==> config.mk <==
export PLATFORM = asap7
export DESIGN_NAME = mem_arbiter
export DESIGN_NICKNAME = d
export VERILOG_FILES = /design/src/rtl/mem_arbiter.sv
export SDC_FILE = /design/constraint.sdc
export NUM_CORES = 1
export LEC_CHECK = 0
export BUFFER_PORTS_ARGS = -buffer_cell BUFx2_ASAP7_75t_R
export CORE_AREA = 1 1 24.7 24.9
export CORNER = TC
export DETAILED_ROUTE_END_ITERATION = 10
export DIE_AREA = 0 0 25.7 25.9
export MAX_ROUTING_LAYER = M5
export SYNTH_ARGS = -nofsm -noshare
export SYNTH_HDL_FRONTEND = slang
export SYNTH_SLANG_ARGS = --single-unit
==> constraint.sdc <==
# times in ps, capacitances in fF
create_clock -name clk_i -period 570 [get_ports clk_i]
set_input_delay 85.5 -clock clk_i [delete_from_list [all_inputs] [get_ports clk_i]]
set_output_delay 85.5 -clock clk_i [all_outputs]
set_load 2 [all_outputs]
==> src/rtl/mem_arbiter.sv <==
// Two-requester memory arbiter: instruction-cache fills and data-cache allocate/write-back
// share one line-wide memory port, with alternating priority on simultaneous requests.
`timescale 1ns/1ps
module mem_arbiter #(
    parameter int ADDR_W = 32,
    parameter int LINE_W = 128
) (
    input  logic              clk_i,
    input  logic              rst_i,
    input  logic              icache_req_i,
    input  logic [ADDR_W-1:0] icache_addr_i,
    output logic              icache_ack_o,
    output logic [LINE_W-1:0] icache_rdata_o,
    input  logic              dcache_req_i,
    input  logic              dcache_wr_i,
    input  logic [ADDR_W-1:0] dcache_addr_i,
    input  logic [LINE_W-1:0] dcache_wdata_i,
    output logic              dcache_ack_o,
    output logic [LINE_W-1:0] dcache_rdata_o,
    output logic              mem_req_o,
    output logic              mem_wr_o,
    output logic [ADDR_W-1:0] mem_addr_o,
    output logic [LINE_W-1:0] mem_wdata_o,
    input  logic              mem_ack_i,
    input  logic [LINE_W-1:0] mem_rdata_i
);

    typedef enum logic [1:0] {
        IDLE   = 2'd0,
        ISERVE = 2'd1,
        DSERVE = 2'd2,
        DRAIN  = 2'd3
    } state_t;

    localparam logic GRANT_I = 1'b0;
    localparam logic GRANT_D = 1'b1;

    state_t              state_q, state_d;
    logic                last_grant_q, last_grant_d;
    logic                mem_req_q, mem_req_d;
    logic                mem_wr_q, mem_wr_d;
    logic [ADDR_W-1:0]   mem_addr_q, mem_addr_d;
    logic [LINE_W-1:0]   mem_wdata_q, mem_wdata_d;
    logic                pick_dcache;
    logic                owner_req;

    always_comb begin
        // On a tie the data cache wins only if the instruction cache was granted last.
        pick_dcache  = dcache_req_i && (!icache_req_i || (last_grant_q == GRANT_I));
        owner_req    = (state_q == DSERVE) ? dcache_req_i : icache_req_i;
        state_d      = state_q;
        last_grant_d = last_grant_q;
        mem_req_d    = mem_req_q;
        mem_wr_d     = mem_wr_q;
        mem_addr_d   = mem_addr_q;
        mem_wdata_d  = mem_wdata_q;

        case (state_q)
            IDLE: begin
                if (icache_req_i || dcache_req_i) begin
                    state_d      = pick_dcache ? DSERVE : ISERVE;
                    last_grant_d = pick_dcache ? GRANT_D : GRANT_I;
                    mem_req_d    = 1'b1;
                    mem_wr_d     = pick_dcache & dcache_wr_i;
                    mem_addr_d   = pick_dcache ? dcache_addr_i : icache_addr_i;
                    mem_wdata_d  = pick_dcache ? dcache_wdata_i : '0;
                end
            end
            ISERVE, DSERVE: begin
                if (mem_ack_i) begin
                    state_d   = IDLE;
                    mem_req_d = 1'b0;
                end else if (!owner_req) begin
                    // Memory still owes a completion; keep the request up and swallow it.
                    state_d = DRAIN;
                end
            end
            DRAIN: begin
                if (mem_ack_i) begin
                    state_d   = IDLE;
                    mem_req_d = 1'b0;
                end
            end
            default: begin
                state_d   = IDLE;
                mem_req_d = 1'b0;
            end
        endcase
    end

    always_ff @(posedge clk_i or posedge rst_i) begin
        if (rst_i) begin
            state_q      <= IDLE;
            last_grant_q <= GRANT_I;
            mem_req_q    <= 1'b0;
            mem_wr_q     <= 1'b0;
            mem_addr_q   <= '0;
            mem_wdata_q  <= '0;
        end else begin
            state_q      <= state_d;
            last_grant_q <= last_grant_d;
            mem_req_q    <= mem_req_d;
            mem_wr_q     <= mem_wr_d;
            mem_addr_q   <= mem_addr_d;
            mem_wdata_q  <= mem_wdata_d;
        end
    end

    // Completion is forwarded only while the owner still wants it.
    assign icache_ack_o   = (state_q == ISERVE) && mem_ack_i && icache_req_i;
    assign dcache_ack_o   = (state_q == DSERVE) && mem_ack_i && dcache_req_i;
    assign icache_rdata_o = mem_rdata_i;
    assign dcache_rdata_o = mem_rdata_i;

    assign mem_req_o   = mem_req_q;
    assign mem_wr_o    = mem_wr_q;
    assign mem_addr_o  = mem_addr_q;
    assign mem_wdata_o = mem_wdata_q;

endmodule

==> results.py, run 1 <==
metrics = {
    "setup_path": {
        "required_ps": 625,
        "path_class": "register to register",
        "crit_chain": "AND2x4, OAI21x1, BUFx3, AO32x1",
        "crit_fanout": 74,
        "start_kind": "register",
        "worstPathArrival_ps": 415,
        "crit_path_top_delay_cell": "DFFASRHQNx1",
        "max_stage_delay_ps": 74,
        "end_kind": "register",
    },
    "synth": {
        "synth-seq-cells": 165,
        "yosys.area.top_type_share": 0.5154,
        "ys_seq_area_frac": 0.5154,
        "syn_area_per_cell_um2": 0.1368,
        "syn-instance-count": 887,
        "syn_area_um2": 121.4,
        "synth_top_cell_by_area": "DFFASRHQNx1",
        "ys_top_cells_by_area": "DFFASRHQNx1 (52%), BUFx2 (17%), AO32x1 (12%), INVx1 (6.1%), AOI22x1 (4.0%)",
        "yosys_warnings": 1,
        "synth_cell_type_count": 17,
    },
    "pwr": {
        "cellInternalPower_mw": 1.033,
        "powerDensity_nw_per_um2": 11530,
        "seq_power_share": 0.343,
        "ir_drop_mv": 4.005,
        "power.static_leakage_nw": 89.48,
        "netSwitchingPower_uw": 633.0,
        "power_mw": 1.666,
        "combPwrFrac": 0.426,
        "pwr-share-clk": 0.232,
        "switching_share": 0.3801,
    },
    "route": {
        "ant_nets": 0,
        "wl_mm": 3.343,
        "vias_per_cell": 6.699,
        "firstDrtPassIters": 5,
        "wire_per_inst_um": 2.540,
        "vias": 8816,
        "drt-initial-drc-count": 233,
        "drc": 0,
    },
    "sta": {
        "fin_setup_tns_ps": 0,
        "finalSetupViolCount": 0,
        "tightest_slew_ps": 260.9,
        "rsz0062_at_grt": "false",
        "finalCritPeriodShare": 0.6305,
        "maxSlewViolCount": 0,
        "fin_ws_ps": 210.6,
        "fmax_mhz": 2783,
        "finalClockSkew_ps": 6.858,
        "hold_viol": 0,
        "period_minus_slack_ps": 359.4,
        "slew_headroom": 0.1845,
    },
    "floorplan": {
        "ios": 746,
        "die_area_um2": 665.6,
        "die_w_um": 25.70,
        "coreArea_um2": 562.0,
        "rows": 88,
        "initial_core_util": 0.2160,
        "die_y_um": 25.90,
    },
    "place": {
        "gp_congestion": 0.6077,
        "post-dp-hpwl_mm": 2.459,
        "io_buffers": 361,
        "pre_cts_slack_ps": 228.7,
    },
    "cells_and_area": {
        "final_cell_mix": "BUFx2 (364), INVx1 (168), DFFASRHQNx1 (165), TIEHIx1 (165), AO32x1 (130)",
        "final_common_cell": "BUFx2",
        "area_growth_pct": 18.98,
        "nNetsFinal": 1453,
        "drive_above_1_share": 0.3561,
        "diodes": 0,
    },
    "run_status": {
        "outcome": "completed",
    },
    "global_route": {
        "grt_pass1_vias": 8510,
        "grt_pass1_wl_mm": 4.932,
        "grt.overflow.total": 0,
        "grtUsageTotal": 0.07833,
        "grt_max_degree": 90,
    },
    "cts": {
        "clock_latency_ps": 80,
        "numCtsBuffers": 17,
        "clockBufferDepth": 2,
        "cts_hold_buf": 0,
        "cts.sinks": 165,
        "postCtsSetupBuffers": 0,
        "cts_tree": "done",
        "clk_pin_slew_ps": 15,
        "cts_resized": 0,
        "cts-htree-levels": 4,
        "clockRootBuffer": "BUFx8",
    },
    "hold_path": {
        "hold_path_class": "input port to register",
    },
    "flow_run": {
        "drv_cap": 0,
    },
}
[cell type report]
cell class	instances	area [um^2]
fillers	2430	417.6
flip-flops and latches	165	62.55
multi-input cells	239	27.75
inverters	169	7.436
clock inverters	9	0.8456
well taps	176	5.132
repair buffers	370	27.40
clock buffers	23	6.080
tie cells	165	7.217
[routing by layer]
| metal | vias up | wire, um | track usage |
|---|---|---|---|
| M1 | 3003 | - | - |
| M2 | 4499 | 1096 | 0.1177 |
| M3 | 674 | 1325 | 0.09759 |
| M4 | 640 | 515 | 0.04471 |
| M5 | 0 | 406 | 0.04307 |
| M6 | 0 | 0 | - |
| M7 | - | 0 | - |
[cells by family after synthesis]
group	synth area share
buffers and inverters	0.2556
AOI/OAI and AO/OA	0.2012
DFF	0.5154
and+or+nand+nor	0.02739
other	0.0003604
[worst max-delay path: cells and delay by family, from the launching register on]
family,cells,cell delay [ps]
DFF,1,74
and+or+nand+nor,1,45
AOI/OAI and AO/OA,2,89
buffers and inverters,1,67
[flip-flops by register name, summed over array words and instances (netlist names)]
name,flops
state_q,2
mem_wdata_o,128
last_grant_q,1
mem_addr_o,32
mem_req_o,1
mem_wr_o,1
[synth_stat cells, drive strengths merged]
| cell type | instances |
|---|---|
| AND2 | 2 |
| AND4 | 2 |
| AO21 | 3 |
| AO32 | 130 |
| AOI21 | 32 |
| AOI22 | 33 |
| BUF | 313 |
| DFFASRHQN | 165 |
| INV | 169 |
| NAND2 | 33 |
| OA21 | 1 |
| OAI21 | 3 |
| TIEHI | 1 |
[power by group through the flow]
stage          sequential, mW  clock (mW)  combinational, mW
2_1_floorplan           0.573           0              0.555
3_3_place_gp            0.576           0              0.706
3_5_place_dp            0.578           0              0.712
4_1_cts                 0.572       0.395              0.714
5_1_grt                 0.578       0.407              0.752
6_report                0.571       0.386              0.709
[per-stage QoR]
| stage | utilization | hold slack (ps) | std cells | cell area [um^2] |
|---|---|---|---|---|
| floorplan | - | 55.23 | 1051 | 128.5 |
| global placement | 0.2446 | 56.79 | 1284 | 137.5 |
| detailed placement | 0.2446 | 56.97 | 1284 | 137.5 |
| CTS | 0.2570 | 17.13 | 1316 | 144.4 |
| global route | 0.2570 | 10.08 | 1316 | 144.4 |
| finish | 0.2570 | 16.76 | 1316 | 144.4 |
[final timing paths]
check | from | to | slack (ps) | cells past startpoint
max in group asynchronous | rst_i | mem_wdata_o[63] | 388 | 3
max reg2reg | state_q[1] | mem_wdata_o[49] | 211 | 4
max | state_q[1] | mem_wdata_o[49] | 211 | 4
min | dcache_wdata_i[108] | mem_wdata_o[108] | 17 | 2
min in group asynchronous | rst_i | mem_wdata_o[0] | 26 | 2
min reg2reg | mem_addr_o[29] | mem_addr_o[29] | 56 | 1
No activity file was read; power rests on OpenSTA's default activity.
==> run 2, diff against run 1 <==
- ABC_AREA: default -> 1
- CORE_AREA: 1 1 24.7 24.9 -> 1 1 24.8 25
- DIE_AREA: 0 0 25.7 25.9 -> 0 0 25.8 26
- clock period: 570 -> 320 ps (I/O delays scaled with it)
==> run 2 against run 1 <==
Effect of this change:
- die area grew 0.78%
- largest power group unchanged
- sequential power is 100% higher
- register-to-register slack got worse by 190 ps
- sequential cell count is the same
- cell area increased by 22%
- clock power grew 79%
- total power increased by 110%
- first-iteration DRC count shrank 24%
- via count is 16% higher
==> results.py, run 2 <==
metrics = {
    "synth": {
        "yosys.area.top_type_share": 0.4868,
        "synth_cell_type_count": 24,
        "synth_common_cells": "BUFx2 (277), INVx1 (203), DFFASRHQNx1 (165)",
        "synth_top_cell_by_area": "DFFASRHQNx1",
        "ys_seq_area_frac": 0.4868,
        "syn_area_um2": 128.5,
        "synth-seq-cells": 165,
        "ys_top_cells_by_area": "DFFASRHQNx1 (49%), BUFx2 (16%), AO22x2 (12%), INVx1 (6.9%), AOI22x1 (3.9%)",
        "ys_async_sr_fraction": 1.000,
        "yosys_warnings": 1,
        "syn-instance-count": 921,
        "syn_area_per_cell_um2": 0.1395,
        "yosys.cell_count.top_type": "BUFx2",
        "ys.flop_type": "DFFASRHQNx1",
    },
    "cts": {
        "clock_latency_ps": 81,
        "clockBufferDepth": 2,
        "clockRootBuffer": "BUFx8",
        "numCtsBuffers": 17,
        "cts.sinks": 165,
        "cts-htree-levels": 4,
        "clk_pin_slew_ps": 14,
        "cts_tree": "done",
    },
    "pwr": {
        "power.static_leakage_nw": 123.9,
        "power_mw": 3.509,
        "switching_share": 0.3588,
        "ir_drop_mv": 4.440,
        "netSwitchingPower_mw": 1.259,
        "cellInternalPower_mw": 2.250,
        "combPwrFrac": 0.477,
        "seq_power_share": 0.325,
        "pwr-share-clk": 0.197,
        "powerDensity_nw_per_um2": 19850,
    },
    "route": {
        "wire_per_inst_um": 2.038,
        "firstDrtPassIters": 4,
        "ant_nets": 0,
        "drt-initial-drc-count": 178,
        "vias_per_cell": 5.970,
        "wl_mm": 3.501,
        "drc": 0,
        "vias": 10260,
    },
    "cells_and_area": {
        "area_growth_pct": 37.56,
        "largest_reg_flops": 128,
        "diodes": 0,
        "n_fill_cell": 2414,
        "stdcell_area_um2": 176.7,
        "final_common_cell": "BUFx2",
        "final_cell_mix": "BUFx2 (702), INVx1 (201), DFFASRHQNx1 (165), TIEHIx1 (165), AO22x2 (110)",
        "drive_above_1_share": 0.5901,
        "nNetsFinal": 1855,
        "instances_no_fill": 1718,
    },
    "sta": {
        "finalSetupViolCount": 0,
        "finalClockSkew_ps": 6.174,
        "tightest_slew_ps": 198.2,
        "finalCritPeriodShare": 0.9473,
        "period_minus_slack_ps": 303.1,
        "hold_viol": 0,
        "fin_setup_tns_ps": 0,
        "rsz0062_at_grt": "false",
        "holdWs_ps": 1.727,
        "fmax_mhz": 3299,
        "slew_headroom": 0.3807,
        "maxSlewViolCount": 0,
    },
    "floorplan": {
        "ios": 746,
        "coreArea_um2": 564.5,
        "rows": 88,
        "initial_core_util": 0.2276,
        "die_w_um": 25.80,
        "die_y_um": 26,
        "die_area_um2": 670.8,
    },
    "setup_path": {
        "r2r-end": "mem_wdata_o[94]",
        "worstPathArrival_ps": 255,
        "rr_worst_depth": 6,
        "end_kind": "output port",
        "endpoint": "dcache_ack_o",
        "required_ps": 272,
        "crit_path_top_delay_cell": "DFFASRHQNx1",
        "reg2reg_from": "state_q[1]",
        "r2r_slack_ps": 23,
        "cp-startpoint": "state_q[0]",
        "crit_fanout": 5,
        "path_class": "register to output port",
        "start_kind": "register",
        "max_stage_delay_ps": 68,
        "crit_chain": "BUFx3, AND3x1, AND2x2, BUFx2",
    },
    "global_route": {
        "grt.overflow.total": 0,
        "grtUsageTotal": 0.07998,
        "grt_max_degree": 66,
        "grt_pass1_vias": 9778,
        "grt_pass1_wl_mm": 5.171,
    },
    "place": {
        "placedCellCount": 1343,
        "gp_congestion": 0.6189,
        "io_buffers": 361,
        "post-dp-hpwl_mm": 2.427,
        "place_area_um2": 144.7,
    },
    "run_status": {
        "outcome": "completed",
    },
    "hold_path": {
        "hold_path_class": "input port to async pin",
    },
    "flow_run": {
        "drv_cap": 0,
    },
}
[run 2: cell types whose count changed after synthesis, sizes merged, moves of 2 or more]
cell and delta:
NOR2 +5, INV +37, AO21 -2, BUF -14, NAND2 +4, AO22 +129, AO32 -130, OA21 +32
AOI21 -29
[run 2: worst min path at each step]
stage / end / slack [ps] / depth (start not counted)
2_1_floorplan: mem_req_o / 46 / 1
5_1_grt: mem_addr_o[4] / 0.9 / 4
6_report: mem_wdata_o[71] / 2 / 3
3_5_place_dp: mem_addr_o[25] / 58 / 1
3_3_place_gp: mem_addr_o[20] / 58 / 1
4_1_cts: mem_wdata_o[7] / -17 / 2
[run 2: cell families (layout without fill, tap and decap cells)]
| logic type | after synthesis | in the layout | share of synthesized area |
|---|---|---|---|
| xor gates and xnor gates | 1 | 1 | 0.001248 |
| buffers and inverters | 505 | 962 | 0.2634 |
| AOI/OAI and AO/OA | 204 | 204 | 0.2161 |
| other | 1 | 165 | 0.0003404 |
| and+or+nand+nor | 45 | 45 | 0.03212 |
| DFF | 165 | 165 | 0.4868 |
[run 2: metal layers]
metal,share of wire,up-vias,wire length [um],track usage
M1,-,3690,-,-
M2,0.34,5211,1173,0.1225
M3,0.44,728,1526,0.1102
M4,0.13,628,470,0.03848
M5,0.094,0,330,0.03456
M6,0,0,0,-
M7,0,-,0,-
[run 2: metrics by stage]
step                      worst slack [ps]  utilization
after detailed placement             37.12       0.2563
after global routing                 3.130       0.3131
after global placement               39.53       0.2563
final                                16.88       0.3131
after floorplan                      55.99            -
after CTS                            6.553       0.3046
[run 2: critical path, delay by kind of cell, from the launching register on]
family,cells,cell delay [ps]
DFF,1,68
and+or+nand+nor,2,55
buffers and inverters,2,51
[run 2: power by group through the flow]
| stage | logic [mW] | clock network (mW) | registers [mW] |
|---|---|---|---|
| floorplan | 1.21 | 0 | 1.14 |
| global placement | 1.52 | 0 | 1.15 |
| detailed placement | 1.52 | 0 | 1.15 |
| CTS | 1.64 | 0.710 | 1.14 |
| global route | 1.76 | 0.726 | 1.16 |
| finish | 1.68 | 0.692 | 1.14 |
[run 2: area by class of cell]
class / count / area, um^2 / area share
tie cells: 165 / 7.217 / 0.04083
flip-flops and latches: 165 / 62.55 / 0.3539
clock buffers: 20 / 5.832 / 0.03300
inverters: 206 / 9.171 / 0.05189
repair buffers: 724 / 53.63 / 0.3034
well taps: 176 / 5.132 / 0.02904
clock inverters: 12 / 1.166 / 0.006600
multi-input cells: 250 / 32.05 / 0.1813
[run 2: what timing repair did]
item / 4_1_cts / 5_1_grt
setup buffers: 2 / 0
pin swaps: 0 / 1
hold endpoints to repair: 197 / 71
endpoints found under the setup margin: 1 / 1
resized for setup: 0 / 1
hold buffers: 276 / 65
==> run 3, diff against run 2 <==
- BUFFER_PORTS_ARGS: -buffer_cell BUFx2_ASAP7_75t_R -> default
- CORE_AREA: 1 1 24.8 25 -> 1 1 24.5 24.7
- DIE_AREA: 0 0 25.8 26 -> 0 0 25.5 25.7
- DONT_BUFFER_PORTS: default -> 1
==> run 3 against run 2 <==
Effect of this change:
- the flow now finishes with violations (negative hold slack)
- cell area is 10% lower
- sequential power about the same
- total power decreased by 1.1%
- first-iteration DRC count down 7.9%
- setup slack better by 7.1 ps
==> results.py, run 3 (same netlist as run 2, synthesis figures left out) <==
metrics = {
    "floorplan": {
        "die_area_um2": 655.4,
        "initial_core_util": 0.2334,
        "rows": 87,
        "coreArea_um2": 550.5,
        "die_w_um": 25.50,
        "ios": 746,
        "die_y_um": 25.70,
    },
    "cts": {
        "clockRootBuffer": "BUFx8",
        "clk_pin_slew_ps": 14,
        "cts-htree-levels": 4,
        "numCtsBuffers": 17,
        "cts_resized": 0,
        "clockBufferDepth": 2,
        "cts_tree": "done",
        "clock_latency_ps": 80,
        "cts.sinks": 165,
    },
    "hold_path": {
        "min_from": "dcache_wdata_i[2]",
        "hold_path_class": "input port to register",
        "hold_path_depth": 3,
    },
    "route": {
        "drc": 0,
        "wire_per_inst_um": 2.297,
        "vias_per_cell": 6.405,
        "drt-initial-drc-count": 164,
        "drt-m2-wl_mm": 1.034,
        "m3_length_mm": 1.411,
        "firstDrtPassIters": 4,
        "wl_m4_um": 601,
        "vias": 9396,
        "ant_nets": 0,
        "wl_mm": 3.369,
        "top_layer_used": "M5",
    },
    "setup_path": {
        "worstPathArrival_ps": 248,
        "end_kind": "output port",
        "start_kind": "register",
        "required_ps": 272,
        "rr_worst_depth": 7,
        "reg2reg_from": "state_q[1]",
        "r2r_slack_ps": 30,
        "crit_fanout": 5,
        "path_class": "register to output port",
        "cp-startpoint": "state_q[1]",
    },
    "cells_and_area": {
        "diodes": 0,
        "drive_above_1_share": 0.5104,
        "final_cell_mix": "BUFx2 (452), INVx1 (202), DFFASRHQNx1 (165), TIEHIx1 (165), AO22x2 (110)",
        "largest_reg_flops": 128,
        "instances_no_fill": 1467,
        "final_common_cell": "BUFx2",
        "area_growth_pct": 23.83,
        "nNetsFinal": 1607,
    },
    "flow_run": {
        "drv_cap": 0,
    },
    "sta": {
        "finalSetupViolCount": 0,
        "period_minus_slack_ps": 296.0,
        "fmax_mhz": 3378,
        "tightest_slew_ps": 161.5,
        "finalCritPeriodShare": 0.9251,
        "fin_setup_tns_ps": 0,
        "holdWs_ps": -2.766,
        "hold_viol": 24,
        "rsz0062_at_grt": "false",
        "finalClockSkew_ps": 6.741,
        "maxSlewViolCount": 0,
        "slew_headroom": 0.4952,
    },
    "place": {
        "gp_congestion": 0.6118,
        "io_buffers": 0,
        "post-dp-hpwl_mm": 2.203,
        "placedCellCount": 985,
    },
    "global_route": {
        "grt_pass1_vias": 7906,
        "grt.overflow.total": 0,
        "grt_pass1_wl_mm": 4.524,
        "grtUsageTotal": 0.07317,
        "grt_max_degree": 66,
    },
    "run_status": {
        "violations": "negative hold slack",
        "outcome": "finished with violations",
    },
    "pwr": {
        "switching_share": 0.3571,
        "powerDensity_nw_per_um2": 21810,
        "combPwrFrac": 0.472,
        "cellInternalPower_mw": 2.230,
        "ir_drop_mv": 4.576,
        "power.static_leakage_nw": 108.4,
        "seq_power_share": 0.330,
        "netSwitchingPower_mw": 1.239,
        "pwr-share-clk": 0.198,
    },
}
-- run 3: area by class of cell --
cell class / count / area [um^2]
multi-input combinational: 250 / 32.05
inverter: 206 / 9.156
sequential: 165 / 62.55
tap: 174 / 5.074
clock inverter: 9 / 1.035
clock buffer: 22 / 6.065
fill: 2187 / 391.4
tie: 165 / 7.217
timing repair buffer: 476 / 35.95
-- run 3: power groups by stage --
stage          logic [mW]  clock network (mW)  registers, mW
4_1_cts              1.43               0.699           1.14
3_3_place_gp         1.19                   0           1.15
2_1_floorplan        1.21                   0           1.14
3_5_place_dp         1.20                   0           1.15
6_report             1.64               0.687           1.14
5_1_grt              1.72               0.720           1.16
-- run 3: per-layer routing --
layer | GRT usage | vias up
M5 | 0.03233 | 0
M7 | - | -
M2 | 0.1082 | 4763
M4 | 0.05116 | 627
M1 | - | 3193
M6 | - | 0
M3 | 0.09154 | 813
-- run 3: worst max-delay path, stage by stage, from the launching register on --
cell and delay (ps):
DFFASRHQNx1 60, BUFx3 29, INVx1 18, AND3x1 33, AND2x2 28
-- run 3: final timing paths --
path / to
worst max register to register: mem_addr_o[27]
worst min-delay path: mem_wdata_o[2]
worst max-delay path: dcache_ack_o
max in group asynchronous: mem_wdata_o[103]
worst min register to register: last_grant_q
min in group asynchronous: mem_addr_o[28]
-- run 3: timing repair --
item / CTS / global route
hold buffers: 205 / 245
setup buffers: 0 / 1
setup endpoints to repair: 0 / 1
endpoints found under the hold margin: 208 / 164
-- run 3: metrics by stage --
step	utilization	area, um^2	worst slack [ps]	power [mW]
floorplan	-	135.7	55.99	2.345
global placement	0.2164	119.1	58.67	2.339
global route	0.2890	159.1	9.633	3.598
finish	0.2890	159.1	23.95	3.469
detailed placement	0.2164	119.1	56.98	2.347
CTS	0.2564	141.1	5.692	3.275
